This run uses the IHP SG13G2 PDK with a modified .lib file. The gates' delay, capacitance and power values were changed, so the results differ from those of the original IHP SG13G2. The other PDK files (.lef, .gds, wire RC) are unchanged.

<file path="config.mk">
export PLATFORM = ihp-sg13g2
export DESIGN_NAME = display_buffer_controller
export DESIGN_NICKNAME = d
export VERILOG_FILES = /design/src/rtl/display_pkg.sv /design/src/rtl/display_buffer_controller.sv
export SDC_FILE = /design/constraint.sdc
export NUM_CORES = 1
export LEC_CHECK = 0
export BUFFER_PORTS_ARGS = -buffer_cell sg13g2_buf_2
export CELL_PAD_IN_SITES_DETAIL_PLACEMENT = 2
export CELL_PAD_IN_SITES_GLOBAL_PLACEMENT = 2
export CORE_AREA = 25 25 167 170
export DETAILED_ROUTE_END_ITERATION = 16
export DIE_AREA = 0 0 192 195
export HOLD_SLACK_MARGIN = 0.02
export LIB_FILES = /design/modified/sg13g2_stdcell_typ_1p20V_25C.lib
export PLACE_DENSITY = 0.86
export RECOVER_POWER = 50
export SYNTH_ARGS = -nofsm -noshare
export SYNTH_HDL_FRONTEND = slang
export SYNTH_SLANG_ARGS = --single-unit
</file>
<file path="constraint.sdc">
create_clock -name clock_in -period 1.9 [get_ports clock_in]
set_clock_uncertainty 0.05 [all_clocks]
set_input_delay 0.38 -clock clock_in [delete_from_list [all_inputs] [get_ports clock_in]]
set_output_delay 0.38 -clock clock_in [all_outputs]
set_load 0.01 [all_outputs]
</file>
<file path="src/rtl/display_pkg.sv">
// Shared frame geometry, pixel format and buffer-state encoding for the
// double-buffered display controller.
package display_pkg;

   localparam int PIXEL_COUNT   = 256000;   // 640x400
   localparam int ADDRESS_WIDTH = 18;
   localparam int DATA_WIDTH    = 10;       // Y[9:6], Cb[5:3], Cr[2:0]

   typedef enum logic [1:0] {
      ST_IDLE    = 2'd0,
      ST_PENDING = 2'd1,
      ST_CLEAR   = 2'd2
   } buffer_state_t;

endpackage

</file>
<file path="src/rtl/display_buffer_controller.sv">
// Double-buffered frame store controller: graphics writes go to the back bank,
// the display reads the front bank, swaps happen on end-of-frame, then the new back bank is zeroed.
module display_buffer_controller #(
   parameter int PIXEL_COUNT   = display_pkg::PIXEL_COUNT,
   parameter int ADDRESS_WIDTH = display_pkg::ADDRESS_WIDTH,
   parameter int DATA_WIDTH    = display_pkg::DATA_WIDTH
) (
   input  logic                     clock_in,
   input  logic                     reset_n_in,
   input  logic [ADDRESS_WIDTH-1:0] write_address_in,
   input  logic [DATA_WIDTH-1:0]    write_data_in,
   input  logic                     write_enable_in,
   output logic                     write_ready_out,
   input  logic                     switch_request_in,
   output logic                     switch_pending_out,
   input  logic                     frame_complete_in,
   input  logic [ADDRESS_WIDTH-1:0] display_address_in,
   output logic [DATA_WIDTH-1:0]    display_data_out,
   output logic [ADDRESS_WIDTH-1:0] bank_a_address_out,
   output logic [DATA_WIDTH-1:0]    bank_a_write_data_out,
   output logic                     bank_a_write_enable_out,
   input  logic [DATA_WIDTH-1:0]    bank_a_read_data_in,
   output logic [ADDRESS_WIDTH-1:0] bank_b_address_out,
   output logic [DATA_WIDTH-1:0]    bank_b_write_data_out,
   output logic                     bank_b_write_enable_out,
   input  logic [DATA_WIDTH-1:0]    bank_b_read_data_in,
   output logic                     front_bank_out,
   output logic                     clearing_out
);
   import display_pkg::*;

   localparam logic [ADDRESS_WIDTH-1:0] LP_LAST_ADDR = ADDRESS_WIDTH'(PIXEL_COUNT - 1);

   buffer_state_t            r_state, w_state_next;
   logic                     r_front, w_front_next;
   logic                     r_front_d;
   logic [ADDRESS_WIDTH-1:0] r_clear_cnt, w_clear_cnt_next;
   logic                     r_req_latched, w_req_latched_next;
   logic [ADDRESS_WIDTH-1:0] r_wr_addr;
   logic [DATA_WIDTH-1:0]    r_wr_data;
   logic                     r_wr_en;

   logic                     w_swap;
   logic                     w_clear_last;
   logic                     w_addr_ok;
   logic                     w_write_accept;
   logic [ADDRESS_WIDTH-1:0] w_back_addr;
   logic [DATA_WIDTH-1:0]    w_back_data;
   logic                     w_back_we;

   assign w_clear_last   = (r_clear_cnt == LP_LAST_ADDR);
   assign w_addr_ok      = ({1'b0, write_address_in} < (ADDRESS_WIDTH + 1)'(PIXEL_COUNT));
   // A write in the swap cycle would land after the banks exchange roles, so it is discarded.
   assign w_write_accept = write_enable_in & write_ready_out & w_addr_ok & ~w_swap;

   always_comb begin
      w_state_next       = r_state;
      w_front_next       = r_front;
      w_clear_cnt_next   = r_clear_cnt;
      w_req_latched_next = r_req_latched;
      w_swap             = 1'b0;
      case (r_state)
         ST_IDLE: begin
            if (switch_request_in) begin
               w_state_next = ST_PENDING;
            end
         end
         ST_PENDING: begin
            if (frame_complete_in) begin
               w_swap           = 1'b1;
               w_front_next     = ~r_front;
               w_clear_cnt_next = '0;
               w_state_next     = ST_CLEAR;
            end
         end
         ST_CLEAR: begin
            if (switch_request_in) begin
               w_req_latched_next = 1'b1;
            end
            if (w_clear_last) begin
               w_clear_cnt_next   = '0;
               w_req_latched_next = 1'b0;
               w_state_next       = (r_req_latched | switch_request_in) ? ST_PENDING : ST_IDLE;
            end else begin
               w_clear_cnt_next = r_clear_cnt + ADDRESS_WIDTH'(1);
            end
         end
         default: begin
            w_state_next = ST_IDLE;
         end
      endcase
   end

   always_ff @(posedge clock_in or negedge reset_n_in) begin
      if (!reset_n_in) begin
         r_state       <= ST_IDLE;
         r_front       <= 1'b0;
         r_front_d     <= 1'b0;
         r_clear_cnt   <= '0;
         r_req_latched <= 1'b0;
         r_wr_addr     <= '0;
         r_wr_data     <= '0;
         r_wr_en       <= 1'b0;
      end else begin
         r_state       <= w_state_next;
         r_front       <= w_front_next;
         r_front_d     <= r_front;
         r_clear_cnt   <= w_clear_cnt_next;
         r_req_latched <= w_req_latched_next;
         r_wr_en       <= w_write_accept;
         if (w_write_accept) begin
            r_wr_addr <= write_address_in;
            r_wr_data <= write_data_in;
         end
      end
   end

   assign write_ready_out    = (r_state != ST_CLEAR);
   assign switch_pending_out = (r_state == ST_PENDING);
   assign clearing_out       = (r_state == ST_CLEAR);
   assign front_bank_out     = r_front;

   // Clearing overrides the graphics path; the counter drives the back bank directly.
   assign w_back_addr = clearing_out ? r_clear_cnt : r_wr_addr;
   assign w_back_data = clearing_out ? '0 : r_wr_data;
   assign w_back_we   = clearing_out | r_wr_en;

   assign bank_a_address_out      = r_front ? w_back_addr : display_address_in;
   assign bank_a_write_data_out   = r_front ? w_back_data : '0;
   assign bank_a_write_enable_out = r_front & w_back_we;
   assign bank_b_address_out      = r_front ? display_address_in : w_back_addr;
   assign bank_b_write_data_out   = r_front ? '0 : w_back_data;
   assign bank_b_write_enable_out = ~r_front & w_back_we;

   // Read data lags the address by one cycle, so select with the bank that was front then.
   assign display_data_out = r_front_d ? bank_b_read_data_in : bank_a_read_data_in;

endmodule

</file>
<file path="ihp-sg13g2_excerpts/config.mk">
# Some lines of ihp-sg13g2/config.mk
# A value set with ?= is a default, which the design's own settings replace.
export DONT_USE_CELLS += \
sg13g2_lgcp_1 \
sg13g2_sighold \
sg13g2_slgcp_1 \
sg13g2_dfrbp_2
export MIN_ROUTING_LAYER    ?= Metal2
export MAX_ROUTING_LAYER    ?= Metal5
</file>
<file path="ihp-sg13g2_excerpts/tech.lef">
# Some lines of ihp-sg13g2/lef/sg13g2_tech.lef
LAYER Metal2
  TYPE ROUTING ;
  DIRECTION VERTICAL ;
  PITCH 0.48 ;
  WIDTH 0.20 ;
END Metal2
LAYER Metal3
  TYPE ROUTING ;
  DIRECTION HORIZONTAL ;
  PITCH 0.42 ;
  WIDTH 0.20 ;
END Metal3
LAYER Metal4
  TYPE ROUTING ;
  DIRECTION VERTICAL ;
  PITCH 0.48 ;
  WIDTH 0.20 ;
END Metal4
LAYER Metal5
  TYPE ROUTING ;
  DIRECTION HORIZONTAL ;
  PITCH 0.42 ;
  WIDTH 0.20 ;
END Metal5
# Some lines of ihp-sg13g2/lef/sg13g2_stdcell.lef
SITE CoreSite
  CLASS CORE ;
  SIZE 0.48 BY 3.78 ;
END CoreSite
</file>
<file path="ihp-sg13g2_excerpts/setRC.tcl">
# Some lines of ihp-sg13g2/setRC.tcl
# kohm/um and pF/um, for estimates until the routed wires are extracted.
set_layer_rc -layer Metal2 -resistance 2.53519E-03 -capacitance 1.69121E-04
set_layer_rc -layer Metal3 -resistance 1.54329E-03 -capacitance 1.82832E-04
set_layer_rc -layer Metal4 -resistance 6.31424E-04 -capacitance 1.66454E-04
set_layer_rc -layer Metal5 -resistance 6.84051E-04 -capacitance 8.57431E-05
set_wire_rc -signal -resistance 2.07259E-03 -capacitance 1.73072E-04
set_wire_rc -clock -resistance 2.48603E-03 -capacitance 1.44812E-04
</file>
<file path="ihp-sg13g2_excerpts/modified/cells.lib">
/* modified .lib (not the original values) */
/* Excerpt of the modified library that the flow read. It holds, for a selection of cell families,
   the type with the most total area after synthesis (run 1). It also covers part of the worst setup
   path after synthesis (run 1). Delay tables are given for some arcs of that path, cut to the rows
   and columns near its slews and loads. Of an arc's conditions, only those that set its delay on
   the path are kept. The other tables are samples, cut to their first index points. Other cells,
   attributes and tables are omitted. */
/* /design/modified/sg13g2_stdcell_typ_1p20V_25C.lib (modified) */
library (sg13g2_stdcell_typ_1p20V_25C) {
  delay_model : table_lookup;
  capacitive_load_unit (1,pf);
  leakage_power_unit : "1pW";
  time_unit : "1ns";
  voltage_unit : "1V";
  input_threshold_pct_fall : 50;
  input_threshold_pct_rise : 50;
  nom_voltage : 1.2;
  output_threshold_pct_fall : 50;
  output_threshold_pct_rise : 50;
  slew_lower_threshold_pct_fall : 20;
  slew_lower_threshold_pct_rise : 20;
  slew_upper_threshold_pct_fall : 80;
  slew_upper_threshold_pct_rise : 80;
  power_lut_template (POWER_7x7ds1) {
    variable_1 : input_transition_time;
    variable_2 : total_output_net_capacitance;
  }
  lu_table_template (TIMING_DELAY_7x7ds1) {
    variable_1 : input_net_transition;
    variable_2 : total_output_net_capacitance;
  }
  power_lut_template (passive_POWER_7x1ds1) {
    variable_1 : input_transition_time;
  }
  cell (sg13g2_a21oi_1) {
    area : 9.072;
    cell_leakage_power : 101.885;
    pin (Y) {
      direction : "output";
      function : "!((A1*A2)+B1)";
      timing () {
        related_pin : "A1";
        timing_sense : negative_unate;
        timing_type : combinational;
        cell_rise (TIMING_DELAY_7x7ds1) {
          index_1 ("0.0186, 0.0966, 0.174");
          index_2 ("0.001, 0.0234, 0.039");
          values ( \
            "0.0698962, 0.266267, 0.400417", \
            "0.108245, 0.314631, 0.449412", \
            "0.129238, 0.355293, 0.491789" \
          );
        }
      }
    }
    pin (A1) {
      direction : "input";
      capacitance : 0.00355643;
    }
    pin (A2) {
      direction : "input";
      capacitance : 0.0035984;
    }
    pin (B1) {
      direction : "input";
      capacitance : 0.00339638;
    }
  }
  cell (sg13g2_and2_1) {
    area : 9.072;
    cell_leakage_power : 227.056;
    pin (X) {
      direction : "output";
      function : "(A*B)";
      timing () {
        related_pin : "A";
        timing_sense : positive_unate;
        timing_type : combinational;
        cell_rise (TIMING_DELAY_7x7ds1) {
          index_1 ("0.0186, 0.0966, 0.174");
          index_2 ("0.001, 0.0234, 0.039");
          values ( \
            "0.079557, 0.162098, 0.214542", \
            "0.118185, 0.201894, 0.254246", \
            "0.143533, 0.228234, 0.280858" \
          );
        }
      }
    }
    pin (A) {
      direction : "input";
      capacitance : 0.00383927;
    }
    pin (B) {
      direction : "input";
      capacitance : 0.00382954;
    }
  }
  cell (sg13g2_buf_8) {
    area : 23.5872;
    cell_leakage_power : 609.567;
    pin (X) {
      direction : "output";
      function : "A";
      timing () {
        related_pin : "A";
        timing_sense : positive_unate;
        timing_type : combinational;
        cell_rise (TIMING_DELAY_7x7ds1) {
          index_1 ("0.3294, 0.6408");
          index_2 ("0.001, 0.1872, 0.312");
          values ( \
            "0.310765, 0.47326, 0.560667", \
            "0.409826, 0.591624, 0.677611" \
          );
        }
      }
    }
    pin (A) {
      direction : "input";
      capacitance : 0.00976499;
    }
  }
  cell (sg13g2_dfrbpq_1) {
    area : 48.9888;
    cell_leakage_power : 469.675;
    pin (Q) {
      direction : "output";
      function : "IQ";
      timing () {
        related_pin : "CLK";
        timing_sense : non_unate;
        timing_type : rising_edge;
        cell_rise (TIMING_DELAY_7x7ds1) {
          index_1 ("0.0186, 0.0966, 0.174");
          index_2 ("0.001, 0.0234");
          values ( \
            "0.179759, 0.254789", \
            "0.222965, 0.298657", \
            "0.252485, 0.328037" \
          );
        }
      }
    }
    pin (CLK) {
      direction : "input";
      capacitance : 0.00307434;
      internal_power () {
        rise_power (passive_POWER_7x1ds1) {
          index_1 ("0.0186, 0.0966, 0.174");
          values ( \
            "0.0176749, 0.0170568, 0.017099" \
          );
        }
      }
    }
    pin (D) {
      direction : "input";
      capacitance : 0.00157578;
    }
    pin (RESET_B) {
      direction : "input";
      capacitance : 0.00564619;
    }
    ff (IQ,IQN) {
      clear : "RESET_B'";
      clocked_on : "CLK";
      next_state : "D";
    }
  }
  cell (sg13g2_inv_1) {
    area : 5.4432;
    cell_leakage_power : 100.175;
    pin (Y) {
      direction : "output";
      function : "!(A)";
      timing () {
        related_pin : "A";
        timing_sense : negative_unate;
        timing_type : combinational;
        cell_rise (TIMING_DELAY_7x7ds1) {
          index_1 ("0.0186, 0.0966");
          index_2 ("0.001, 0.0234, 0.039");
          values ( \
            "0.0222099, 0.0916887, 0.138388", \
            "0.0430201, 0.137569, 0.186129" \
          );
        }
      }
    }
    pin (A) {
      direction : "input";
      capacitance : 0.00421515;
    }
  }
  cell (sg13g2_mux2_1) {
    area : 18.144;
    cell_leakage_power : 315.314;
    pin (X) {
      direction : "output";
      function : "(!S*A0)+(S*A1)";
      timing () {
        related_pin : "S";
        timing_sense : negative_unate;
        timing_type : combinational;
        when : "(A0 * !A1)";
        cell_fall (TIMING_DELAY_7x7ds1) {
          index_1 ("0.0966, 0.174");
          index_2 ("0.001, 0.0234, 0.039");
          values ( \
            "0.228749, 0.316536, 0.364747", \
            "0.257044, 0.344673, 0.393083" \
          );
        }
      }
      internal_power () {
        related_pin : "S";
        rise_power (POWER_7x7ds1) {
          index_1 ("0.0186, 0.0966, 0.174");
          index_2 ("0.001, 0.0234, 0.039");
          values ( \
            "0.0143413, 0.0149426, 0.0149861", \
            "0.014197, 0.0147678, 0.0148601", \
            "0.0141477, 0.0146067, 0.014704" \
          );
        }
      }
    }
    pin (A0) {
      direction : "input";
      capacitance : 0.00392058;
    }
    pin (A1) {
      direction : "input";
      capacitance : 0.0040673;
    }
    pin (S) {
      direction : "input";
      capacitance : 0.00712094;
    }
  }
  cell (sg13g2_nand2_1) {
    area : 7.2576;
    cell_leakage_power : 126.743;
    pin (Y) {
      direction : "output";
      function : "!(A*B)";
    }
    pin (A) {
      direction : "input";
      capacitance : 0.00285707;
    }
    pin (B) {
      direction : "input";
      capacitance : 0.00294834;
    }
  }
  cell (sg13g2_nand3b_1) {
    area : 12.7008;
    pin (Y) {
      direction : "output";
      function : "!(!A_N*B*C)";
      timing () {
        related_pin : "C";
        timing_sense : negative_unate;
        timing_type : combinational;
        cell_rise (TIMING_DELAY_7x7ds1) {
          index_1 ("0.0186, 0.0966");
          index_2 ("0.001, 0.0234, 0.039");
          values ( \
            "0.0349757, 0.106695, 0.155021", \
            "0.0689609, 0.15523, 0.204584" \
          );
        }
      }
    }
    pin (A_N) {
      direction : "input";
      capacitance : 0.00220033;
    }
    pin (B) {
      direction : "input";
      capacitance : 0.00294336;
    }
    pin (C) {
      direction : "input";
      capacitance : 0.00295994;
    }
  }
  cell (sg13g2_nor2_1) {
    area : 7.2576;
    cell_leakage_power : 110.288;
    pin (Y) {
      direction : "output";
      function : "!(A+B)";
    }
    pin (A) {
      direction : "input";
      capacitance : 0.0035576;
    }
    pin (B) {
      direction : "input";
      capacitance : 0.0034153;
    }
  }
  cell (sg13g2_nor3_2) {
    area : 16.3296;
    pin (Y) {
      direction : "output";
      function : "!(A+B+C)";
      timing () {
        related_pin : "B";
        timing_sense : negative_unate;
        timing_type : combinational;
        cell_rise (TIMING_DELAY_7x7ds1) {
          index_1 ("0.0966, 0.174, 0.3294");
          index_2 ("0.001, 0.0468");
          values ( \
            "0.167778, 0.561157", \
            "0.195153, 0.610389", \
            "0.229016, 0.704391" \
          );
        }
      }
    }
    pin (A) {
      direction : "input";
      capacitance : 0.00673884;
    }
    pin (B) {
      direction : "input";
      capacitance : 0.00672961;
    }
    pin (C) {
      direction : "input";
      capacitance : 0.00651906;
    }
  }
  cell (sg13g2_o21ai_1) {
    area : 9.072;
    cell_leakage_power : 94.98;
    pin (Y) {
      direction : "output";
      function : "!((A1+A2)*B1)";
      timing () {
        related_pin : "A1";
        timing_sense : negative_unate;
        timing_type : combinational;
        cell_rise (TIMING_DELAY_7x7ds1) {
          index_1 ("0.0186, 0.0966, 0.174");
          index_2 ("0.001, 0.0234, 0.039");
          values ( \
            "0.125662, 0.420419, 0.62225", \
            "0.179255, 0.48134, 0.683703", \
            "0.214102, 0.533478, 0.736582" \
          );
        }
      }
      internal_power () {
        related_pin : "B1";
        rise_power (POWER_7x7ds1) {
          index_1 ("0.0186, 0.0966");
          index_2 ("0.001, 0.0234");
          values ( \
            "0.00233029, 0.00303695", \
            "0.00211926, 0.00271218" \
          );
        }
      }
    }
    pin (A1) {
      direction : "input";
      capacitance : 0.00451788;
    }
    pin (A2) {
      direction : "input";
      capacitance : 0.0044764;
    }
    pin (B1) {
      direction : "input";
      capacitance : 0.0043009;
    }
  }
  cell (sg13g2_or4_1) {
    area : 14.5152;
    cell_leakage_power : 170.029;
    pin (X) {
      direction : "output";
      function : "(A+B+C+D)";
      timing () {
        related_pin : "A";
        timing_sense : positive_unate;
        timing_type : combinational;
        cell_rise (TIMING_DELAY_7x7ds1) {
          index_1 ("0.0186, 0.0966, 0.174");
          index_2 ("0.001, 0.0234");
          values ( \
            "0.106729, 0.216762", \
            "0.174795, 0.284586", \
            "0.22183, 0.333573" \
          );
        }
      }
    }
    pin (A) {
      direction : "input";
      capacitance : 0.00320893;
    }
    pin (B) {
      direction : "input";
      capacitance : 0.00309647;
    }
    pin (C) {
      direction : "input";
      capacitance : 0.00305584;
    }
    pin (D) {
      direction : "input";
      capacitance : 0.00295404;
    }
  }
  cell (sg13g2_xnor2_1) {
    area : 14.5152;
    cell_leakage_power : 223.982;
    pin (Y) {
      direction : "output";
      function : "!(A^B)";
      timing () {
        related_pin : "A";
        timing_sense : non_unate;
        timing_type : combinational;
        cell_rise (TIMING_DELAY_7x7ds1) {
          index_1 ("0.0186, 0.0966");
          index_2 ("0.001, 0.0234");
          values ( \
            "0.0647314, 0.221834", \
            "0.097506, 0.260114" \
          );
        }
      }
    }
    pin (A) {
      direction : "input";
      capacitance : 0.00573423;
    }
    pin (B) {
      direction : "input";
      capacitance : 0.00519008;
    }
  }
}
</file>
(results with the modified .lib)
==> Word-level counts from Yosys, hierarchy flattened <==
Cells that the tools add are included.
{ "word_totals": {"register_bits": 52, "word_cells": 52, "in_bits": 71} }
{ "classes": {"addsub": 1, "n_eq_ne": 7, "reduce_logical": 7, "muxes": 19, "bitwise": 9, "n_lt_le_gt_ge": 1} }
{ "ops": {"columns": ["op", "count"], "rows": [
  ["$mux W18", 5],
  ["$mux W10", 4],
  ["$pmux W18 S2", 1],
  ["$add A18 B1 Y18 const B", 1],
  ["$eq A18 B18 Y1 const B", 1],
  ["$lt A18 B18 Y1 const B", 1],
  ["$mux W2", 3],
  ["$pmux W2 S3", 1],
  ["$reduce_and A2 Y1", 3],
  ["$and A1 B1 Y1", 5],
  ["$mux W1", 5],
  ["$ne A2 B1 Y1 const B", 2],
  ["$ne A2 B2 Y1 const B", 2],
  ["$reduce_bool A2 Y1", 2],
  ["$reduce_and A3 Y1", 1],
  ["$eq A2 B1 Y1 const B", 1],
  ["$eq A2 B2 Y1 const B", 1],
  ["$logic_not A2 Y1", 1],
  ["$not A1 Y1", 2],
  ["$or A1 B1 Y1", 2]
]} }

==> Depth between registers and ports, before layout <==
Gate-level depths: netlist (run 1).
{ "depth": {"depth_word": 4, "ltp_mapped": 7, "ltp_nobuf": 6} }

==> Least setup slack after synthesis (run 1) <==
No wires, ideal clock.
{ "synth_timing": {"path_kind": "input to register", "startpoint": "input frame_complete_in", "endpoint": "register r_wr_data[8]", "path_buffers": 2, "slack_ns": -0.140, "setup_time_ns": 0.145, "arrival_time_ns": 1.845, "required_ns": 1.705, "cell_stages": 6, "path_cell_list": "nand3b_1 > buf_2 > nand2_2 > nor3_2 > buf_8 > mux2_1"} }
{ "synth_via": {"elab_chain_cells": 4} }
{ "synth_lines": {"columns": ["element", "line_no", "rtl"], "rows": [
  ["from (decl)", "display_buffer_controller.sv:16", "input logic frame_complete_in,"],
  ["$mux W1", "display_buffer_controller.sv:69", "if (frame_complete_in) begin"],
  ["$mux W1", "display_buffer_controller.sv:62", "case (r_state)"],
  ["$not A1 Y1", "display_buffer_controller.sv:54", "assign w_write_accept = write_enable_in & write_ready_out & w_addr_ok & ~w_swap;"],
  ["$and A1 B1 Y1", "display_buffer_controller.sv:54", null],
  ["to (signal assigned)", "display_buffer_controller.sv:113", "r_wr_data <= write_data_in;"],
  ["to (decl)", "display_buffer_controller.sv:40", "logic [DATA_WIDTH-1:0] r_wr_data;"]
]} }
No other way between the ends.
A chain may end at the register's enable or synchronous reset.

==> Final worst setup path (run 1) <==
{ "layout_timing": {"startpoint": "register r_state[0]", "endpoint": "output bank_a_address_out[4]"} }
{ "layout_via": {"elab_chain_cells": 3} }
{ "layout_lines": {"columns": ["element", "line_no", "rtl"], "rows": [
  ["from (decl)", "display_buffer_controller.sv:34", "buffer_state_t r_state, w_state_next;"],
  ["from (signal assigned)", "display_buffer_controller.sv:105", "r_state <= w_state_next;"],
  ["$eq A2 B2 Y1", "display_buffer_controller.sv:120", "assign clearing_out = (r_state == ST_CLEAR);"],
  ["$mux W18", "display_buffer_controller.sv:124", "assign w_back_addr = clearing_out ? r_clear_cnt : r_wr_addr;"],
  ["$mux W18", "display_buffer_controller.sv:128", "assign bank_a_address_out = r_front ? w_back_addr : display_address_in;"],
  ["to (decl)", "display_buffer_controller.sv:19", "output logic [ADDRESS_WIDTH-1:0] bank_a_address_out,"]
]} }
No other way between the ends.

==> Use of the excerpt's cells after synthesis (run 1) <==
{ "synth_cell_usage": {"columns": ["cell_type", "count", "area_um2"], "rows": [
  ["dfrbpq_1", 52, 2547.4],
  ["mux2_1", 81, 1469.7],
  ["o21ai_1", 31, 281.2],
  ["and2_1", 24, 217.7],
  ["a21oi_1", 17, 154.2],
  ["nand2_1", 14, 101.6],
  ["nor2_1", 14, 101.6],
  ["buf_8", 3, 70.8],
  ["nand3b_1", 4, 50.8],
  ["inv_1", 9, 49.0],
  ["nor3_2", 2, 32.7],
  ["or4_1", 1, 14.5],
  ["xnor2_1", 1, 14.5],
  ["types not in the excerpt (16)", 62, 642.3],
  ["total", 315, 5748.0]
]} }

==> Worst setup path after synthesis (run 1), arc by arc <==
No wires, ideal clock.
{ "synth_launch": {"path_kind": "input to register", "input_arrival_ns": 0.3800} }
{ "synth_path_arcs": {"columns": ["cell_type", "pins", "edges", "input_transition_ns", "output_load_pF", "arc_delay_ns", "out_arrival_ns"], "rows": [
  ["nand3b_1", "C to Y", "fall to rise", 0.0000, 0.0030, 0.0331, 0.4131],
  ["buf_2", "A to X", "rise to rise", 0.0484, 0.0210, 0.2044, 0.6175],
  ["nand2_2", "B to Y", "rise to fall", 0.1105, 0.0318, 0.1530, 0.7705],
  ["nor3_2", "B to Y", "fall to rise", 0.1231, 0.0298, 0.4291, 1.1996],
  ["buf_8", "A to X", "rise to rise", 0.4200, 0.0719, 0.4036, 1.6032],
  ["mux2_1", "S to X", "rise to fall", 0.1271, 0.0016, 0.2422, 1.8453]
]} }
{ "synth_capture": {"arrival_time_ns": 1.8453, "required_ns": 1.7054, "slack_ns": -0.1400} }

(results with the modified .lib)
==> results of run 1 <==
stage by stage:
| step | TNS, ns | hold WS [ns] | instances | total power, mW | instance area (µm²) |
|---|---|---|---|---|---|
| 2_1_floorplan | -3.849 | 0.2129 | 315 | 5.468 | 5790 |
| 3_3_place_gp | -14.24 | 0.3382 | 528 | 6.996 | 7722 |
| 3_5_place_dp | -16.97 | 0.3419 | 528 | 7.109 | 7722 |
| 4_1_cts | -39.96 | 0.1825 | 555 | 8.212 | 8288 |
| 5_1_grt | -52.21 | 0.1683 | 563 | 8.639 | 8395 |
| 6_report | -36.78 | 0.1932 | 563 | 8.328 | 8395 |
cells in the final DEF (no fill, tap or decap):
master	instances
nor2_2	5
inv_1	7
or4_1	1
nand2_2	3
nor4_1	3
nand2_1	12
buf_8	26
buf_1	77
nor3_1	1
nor2b_1	2
and2_1	23
and3_1	2
nor3_2	6
nor4_2	1
xnor2_1	1
nor2_1	11
nand3b_1	4
dfrbpq_1	44
mux2_1	81
buf_2	161
and2_2	1
nand2b_2	1
nand3_1	10
a21oi_2	2
nand2b_1	1
o21ai_1	31
inv_2	2
or3_1	1
buf_16	3
dfrbpq_2	8
a21o_1	10
a21oi_1	15
and4_1	2
nand4_1	5
timing repair:
action	4_1_cts	5_1_grt
endpoints found under the setup margin	111	117
setup buffers	15	10
gates resized for setup	33	22
pin swaps	22	18
state kept, by name (all words and copies together), names as in the netlist:
| name | flops |
|---|---|
| front_bank_out | 1 |
| r_clear_cnt | 18 |
| r_front_d | 1 |
| r_req_latched | 1 |
| r_state | 2 |
| r_wr_addr | 18 |
| r_wr_data | 10 |
| r_wr_en | 1 |
per-layer routing:
metal / up-vias / GRT usage
Metal5: - / 0
Metal2: 1581 / 0.1761
Metal1: 1667 / -
Metal3: 60 / 0.1066
Metal4: 0 / 0.0003501
final timing paths:
path                                  startpoint               endpoint  slack, ns
worst max-delay path                  r_state[0]  bank_a_address_out[4]      -0.65
min in group asynchronous             reset_n_in         r_clear_cnt[0]       0.50
worst max register to register    r_clear_cnt[2]        r_clear_cnt[15]      -0.33
worst min-delay path            write_data_in[6]           r_wr_data[6]       0.19
worst min register to register     r_wr_addr[11]          r_wr_addr[11]       0.36
max in group asynchronous             reset_n_in         r_clear_cnt[6]       0.11
cell families after synthesis:
| logic type | Yosys count | synth area share |
|---|---|---|
| AND/OR/NAND/NOR | 95 | 0.1566 |
| buffers and inverters | 28 | 0.04419 |
| XOR/XNOR | 1 | 0.002525 |
| flip-flops | 52 | 0.4432 |
| multiplexers | 81 | 0.2557 |
| AO/OA/AOI/OAI | 58 | 0.09785 |
area by class of cell:
| type | instances | area share |
|---|---|---|
| clock buffers | 13 | 0.02961 |
| inverters | 9 | 0.006268 |
| multi-input cells | 235 | 0.3588 |
| flip-flops and latches | 52 | 0.3052 |
| repair buffers | 254 | 0.3002 |
critical path, cell delays in order (launching register included):
cell and delay [ns]:
dfrbpq_1 0.24, nand2b_2 0.17, buf_2 0.31, buf_1 0.27
mux2_1 0.30, mux2_1 0.19, buf_2 0.21
power by group:
part / total [mW] / switching (mW) / internal [mW]
combinational: 4.07 / 1.53 / 2.54
clock: 0.913 / 0.313 / 0.599
sequential: 3.35 / 0.209 / 3.14
==> run metrics, run 1 <==
status finished, violations left; failing checks setup timing; gr usage total 0.06904; largest net degree at the start of global routing 9; CP arrival 2.12 ns; clk slew on worst S/H paths about 0.08 ns; WL/cell 36.21 µm; CP Max Fanout 6; fin crit period ~2.5 ns; global-route wire length before repair 28.62 mm; Die X-Extent 192 µm; syn_area_per_cell ~18 µm²; CTS root buffer buf_8; max_cap viols 0; DRC violations left 0; top sig layer Metal4; P&R area growth vs syn 46.05%; multi-input logic area about 3000 µm²; setup ws final -0.6479 ns; die height 195 µm; register area share after synthesis 0.4432; WP data required about 1.5 ns; synthesized cell area 5748 µm²; vias in the first global route around 3600; Metal3 wire length between 9 and 10 mm; share of cells above drive strength 1 0.3890; DR vias/cell a little under 6; type of the most critical hold path in -> reg; Commonest cells post-synth mux2_1, dfrbpq_1, o21ai_1; clock buffer depth 2; antenna-violating nets left 0; Yosys warnings 1; Top-Level Pins approximately 140; CTS Buf Count 9; Post-Route WL 20.39 mm; Clock Sinks 52; initial DRC count between 150 and 200; Detailed Place HPWL 15.97 mm; CP Capture Type output port; Finished Core Util 0.4254; GRT overflow 0; n_diodes 0; Fin. Hold Viols 0; crit path kind reg -> out; Slew HR 0.7984; Leak ~1100 nW; Reg area around 2600 µm²; CP startpoint kind flip-flop; max-fanout violation count 0; Syn Nets slightly below 400; largest area contributor in the netlist dfrbpq_1; Filler cells between 1000 and 1500; maximum vdd drop around 9.6 mV; port buffer count 142; # rows 37; Mapped Cells about 320; Layout Nets ~630; hold path depth 2; # hold bufs at CTS 0; Synth top area share 0.4432; Clk Latency, worst-skew pair about 0.43 ns; top cells by area, synth dfrbpq_1, mux2_1, o21ai_1; CTS tree done; pwr/cell area 992.0 nW/µm²; Pre-Repair DR Iteration Count 4; DP Worst Slack -0.3141 ns; Core Box Area around 20000 µm²; unrepaired setup endpoints after global routing true; Die ar. between 30000 and 40000 µm²; reg2reg path depth 7; via count ~3300; Tcrit/Tclk final 1.341; DRT Metal2 WL between 10 and 15 mm; most frequent cell after synthesis mux2_1; Worst-Margin Slew 0.5054 ns; Slew Viols, Final 0; Initial Util 0.2912; fmax roughly 390 MHz; TAP cells 0; setup violators final between 100 and 150; Yosys cell types 29; Metal4 WL post-DR between 400 and 500 µm; Final Wtd Congestion around 0.63; Top FF cell, synth dfrbpq_1; H-tree depth 3; initial antenna violation count 0; #FFs+latches synth between 50 and 60
Power figures use the tool's default switching activity.
==> run 2, diff against run 1 <==
SKIP_CTS_REPAIR_TIMING = 1   (was unset)
(results with the modified .lib)
==> run 2 against run 1 <==
The run still ends with setup timing unresolved. Count of clock-buffer cells in the layout did not move. Utilization shrank 0.88 points. Die area unchanged. Cell count down 1.8%. Critical path depth is the same. Wire length down 5.5%. Global-route usage down 0.49 points. Highest routed layer unchanged.
==> run metrics, run 2 (same netlist as run 1, synthesis figures left out) <==
fin area slightly above 8000 µm²; Leak around 1100 nW; clk slew on worst S/H paths 0.07 ns; unrepaired setup endpoints after global routing true; commonest non-fill, non-tap cell in the layout buf_2; setup violators final roughly 110; CP Launch Point r_state[0]; WL/cell roughly 35 µm; CTS tree done; CTS Buf Count 9; slowest cell delay on critical path ~0.3 ns; GR Util Metal3 0.1049; FF-to-FF setup slack -0.24 ns; R2R Path Start r_clear_cnt[3]; failing checks setup timing; reg2reg path depth 6; Metal2 Use GR 0.1562; Tcrit/Tclk final 1.331; Slew Viols, Final 0; Die X-Extent between 150 and 200 µm; CP Max Fanout 6; setup ws final -0.6283 ns; Clk Latency, worst-skew pair 0.43 ns; maximum vdd drop between 10 and 15 mV; CP max stage cell buf_2; type of the most critical hold path in -> reg; initial antenna violation count 0; Slew HR 0.7976; Fin. Hold Viols 0; Layout Nets 622; crit path kind reg -> out; Metal4 global-route usage 0.0003501; Post-Route WL 19.26 mm; WHS Endpoint r_wr_addr[0]; fmax approximately 400 MHz; via count ~3200; CP Capture Type output port; fin crit period between 2 and 3 ns; Core Box Area a little under 20000 µm²; Clock Sinks 52; P&R area growth vs syn 43.02%; gr usage total 0.06416; Largest regs r_clear_cnt: 18 flops, r_wr_addr: 18 flops, r_wr_data: 10 flops; global-route wire length before repair between 20 and 30 mm; final hold slack approximately 0.19 ns; CTS root buffer buf_8; WP data required about 1.5 ns; Final Wtd Congestion between 0.6 and 0.7; Pre-Repair DR Iteration Count 4; GRT overflow 0; max-fanout violation count 0; total power slightly above 8 mW; initial DRC count 150; Setup TNS Final -34.98 ns; Detailed Place HPWL around 16 mm; Die ar. 37440 µm²; max_cap viols 0; H-tree depth 3; Buf/Inv on CP 3; DR vias/cell between 5 and 6; most frequent cells in the layout buf_2, mux2_1, buf_1; Finished Core Util 0.4165; DP Area between 7000 and 8000 µm²; vias in the first global route around 3500; Initial Util 0.2912; Worst-Margin Slew 0.5076 ns; CP startpoint kind flip-flop; status finished, violations left; largest net degree at the start of global routing 9; DRC violations left 0; crit-path cells nand2b_2 > buf_2 > buf_1 > mux2_1 > mux2_1 > buf_2; antenna-violating nets left 0; clock buffer depth 2; global routing's busiest layer Metal2; # rows 37; n_diodes 0; TAP cells 0; Filler cells around 1300; port buffer count between 100 and 150; pwr/cell area between 900 and 1000 nW/µm²; hold path depth 3; critical path's top delay family buffers and inverters; die height between 150 and 200 µm; R2R Path End r_clear_cnt[17]; min-delay src write_address_in[0]; CP arrival between 2 and 2.5 ns; Top-Level Pins approximately 140; share of cells above drive strength 1 0.3779
run 2: through the flow:
stage,cells,worst slack (ns)
finish,553,-0.6283
CTS,541,-0.8004
detailed placement,528,-0.3141
global route,553,-0.8031
floorplan,315,-0.1400
global placement,528,-0.2539
run 2: routing by layer:
| metal | wire length [µm] | share of wire | up-vias |
|---|---|---|---|
| Metal1 | - | - | 1648 |
| Metal2 | 10270 | 0.53 | 1533 |
| Metal3 | 8801 | 0.46 | 30 |
| Metal4 | 183 | 0.0095 | 0 |
| Metal5 | 0 | 0 | - |
run 2: layout make-up:
class / instances / area, µm² / share of cell area
inverters: 9 / 56.25 / 0.006842
flip-flops and latches: 52 / 2551 / 0.3103
multi-input cells: 235 / 3014 / 0.3666
repair buffers: 244 / 2351 / 0.2860
clock buffers: 13 / 248.6 / 0.03024
run 2: how the worst max path moves through the flow:
stage / slack, ns / to / depth (start not counted)
3_5_place_dp: -0.31 / bank_b_address_out[16] / 7
6_report: -0.63 / bank_a_address_out[4] / 6
5_1_grt: -0.80 / bank_b_address_out[16] / 7
2_1_floorplan: -0.14 / r_wr_data[8] / 6
4_1_cts: -0.80 / bank_b_address_out[16] / 7
3_3_place_gp: -0.25 / bank_a_address_out[15] / 7
run 2: worst min-delay path, cell delays in order:
cell and delay, ns:
buf_2 0.12, nand2_2 0.04, o21ai_1 0.08
run 2: report_power, final:
group          switching [mW]  internal, mW  total (mW)
Clock                   0.300         0.598       0.899
Sequential              0.194          3.13        3.33
Combinational            1.49          2.46        3.95
==> run 3, diff against run 2 <==
CORE_AREA = 24 24 166 169   (was 25 25 167 170)
DIE_AREA = 0 0 190 193   (was 0 0 192 195)
(results with the modified .lib)
==> run 3 against run 2 <==
The flow still finishes with violations (setup timing). Non-clock buffer count up 16. Cell count up 2.9%. Combinational power up 9.6%. Utilization up 1.7 points. Wire length up 8.8%. Flip-flop and latch count unchanged. Total power up 4.7%. Die area down 2.1%. First-iteration DRC count up 2.0%. Hold slack better by 0.0091 ns.
==> run metrics, run 3 (same netlist as run 1, synthesis figures left out) <==
status finished, violations left; failing checks setup timing; Clock Sinks 52; max-fanout violation count 0; Post-Route WL 20.96 mm; DR vias/cell 5.947; DRC violations left 0; CTS root buffer buf_8; fmax ~410 MHz; Worst-Margin Slew about 0.55 ns; antenna-violating nets left 0; n_diodes 0; Clk Latency, worst-skew pair around 0.43 ns; Final Wtd Congestion between 0.6 and 0.7; TAP cells 0; Core Box Area slightly below 20000 µm²; Slew HR 0.7815; commonest non-fill, non-tap cell in the layout buf_2; Top-Level Pins 143; CTS tree done; multi-input logic area 3032 µm²; Pre-Repair DR Iteration Count 4; Reg area 2553 µm²; clock buffer depth 2; CP startpoint kind flip-flop; maximum vdd drop 46.95 mV; Die ar. between 30000 and 40000 µm²; largest net degree at the start of global routing 9; CTS Buf Count 9; clk slew on worst S/H paths approximately 0.070 ns; total power ~8.6 mW; initial antenna violation count 0; most frequent cells in the layout buf_2, mux2_1, buf_1; CP Max Fanout 5; Finished Core Util 0.4331; via count around 3400; GRT overflow 0; crit path kind reg -> out; Fin. Hold Viols 0; initial DRC count 153; dpl cells 530; DP Worst Slack -0.3621 ns; gr usage total 0.06801; unrepaired setup endpoints after global routing true; Layout Nets roughly 640; Filler cells between 1000 and 1500; Largest regs r_clear_cnt: 18 flops, r_wr_addr: 18 flops, r_wr_data: 10 flops; max_cap viols 0; port buffer count between 100 and 150; P&R area growth vs syn 49.21%; share of cells above drive strength 1 0.3884; fin crit period between 2 and 2.5 ns; H-tree depth 3; WL/cell 36.83 µm; # rows 37; Crit path top cell by count buf_2; global-route wire length before repair 27.68 mm; setup violators final ~110; Setup TNS Final -40.61 ns; fin area around 8600 µm²; WP data required roughly 1.5 ns; pwr/cell area ~1000 nW/µm²; type of the most critical hold path in -> reg; Tcrit/Tclk final 1.278; Detailed Place HPWL ~16 mm; Die X-Extent about 190 µm; DP Area a little under 8000 µm²; CP max stage cell o21ai_1; CP Capture Type output port; Leak 1054 nW; CP arrival 2.00 ns; final hold slack approximately 0.20 ns; Slew Viols, Final 0; Post-Layout Cell Count between 500 and 600; Initial Util 0.2902; die height between 150 and 200 µm; vias in the first global route roughly 3500; crit-path cells nand2b_2 > buf_2 > o21ai_1 > mux2_1 > buf_2; setup ws final -0.5278 ns; slowest cell delay on critical path about 0.36 ns
-- run 3: cell count changes in the layout (fill, tap and decap cells not counted), moves of 2 or more --
cell and change:
buf_1 +9, buf_16 +3, nand2_2 +2, buf_8 +7, buf_2 -3, nand2_1 -2
-- run 3: final cells by class --
type	instances	share of cell area
repair buffers	260	0.3137
clock buffers	13	0.02898
flip-flops and latches	52	0.2977
inverters	9	0.006135
multi-input cells	235	0.3535
-- run 3: power breakdown --
group	internal [mW]	switching, mW	total (mW)
clock	0.599	0.303	0.903
sequential	3.13	0.192	3.33
combinational	2.75	1.59	4.33
total	6.48	2.08	8.56
-- run 3: final timing paths --
| check | start | to | slack, ns | depth (start not counted) |
|---|---|---|---|---|
| worst min register to register | r_wr_addr[7] | r_wr_addr[7] | 0.37 | 1 |
| min in group asynchronous | reset_n_in | r_wr_addr[12] | 0.34 | 1 |
| max in group asynchronous | reset_n_in | r_wr_addr[7] | 0.10 | 3 |
| worst max-delay path | r_state[0] | bank_a_address_out[9] | -0.53 | 5 |
| worst max register to register | r_clear_cnt[0] | r_clear_cnt[17] | -0.44 | 6 |
| worst min-delay path | write_address_in[7] | r_wr_addr[7] | 0.20 | 2 |
-- run 3: critical path: cells and delay by family (launching register included) --
| kind | cells | cell delay (ns) |
|---|---|---|
| compound gates | 1 | 0.36 |
| buf+inv | 2 | 0.55 |
| flops | 1 | 0.23 |
| mux | 1 | 0.23 |
| simple gates | 1 | 0.20 |
-- run 3: routing by layer --
| layer | track usage | vias up | share of wire | routed length, µm |
|---|---|---|---|---|
| Metal1 | - | 1671 | - | - |
| Metal2 | 0.1642 | 1655 | 0.54 | 11310 |
| Metal3 | 0.1136 | 58 | 0.44 | 9322 |
| Metal4 | 0 | 0 | 0.015 | 318 |
| Metal5 | 0 | - | 0 | 0 |
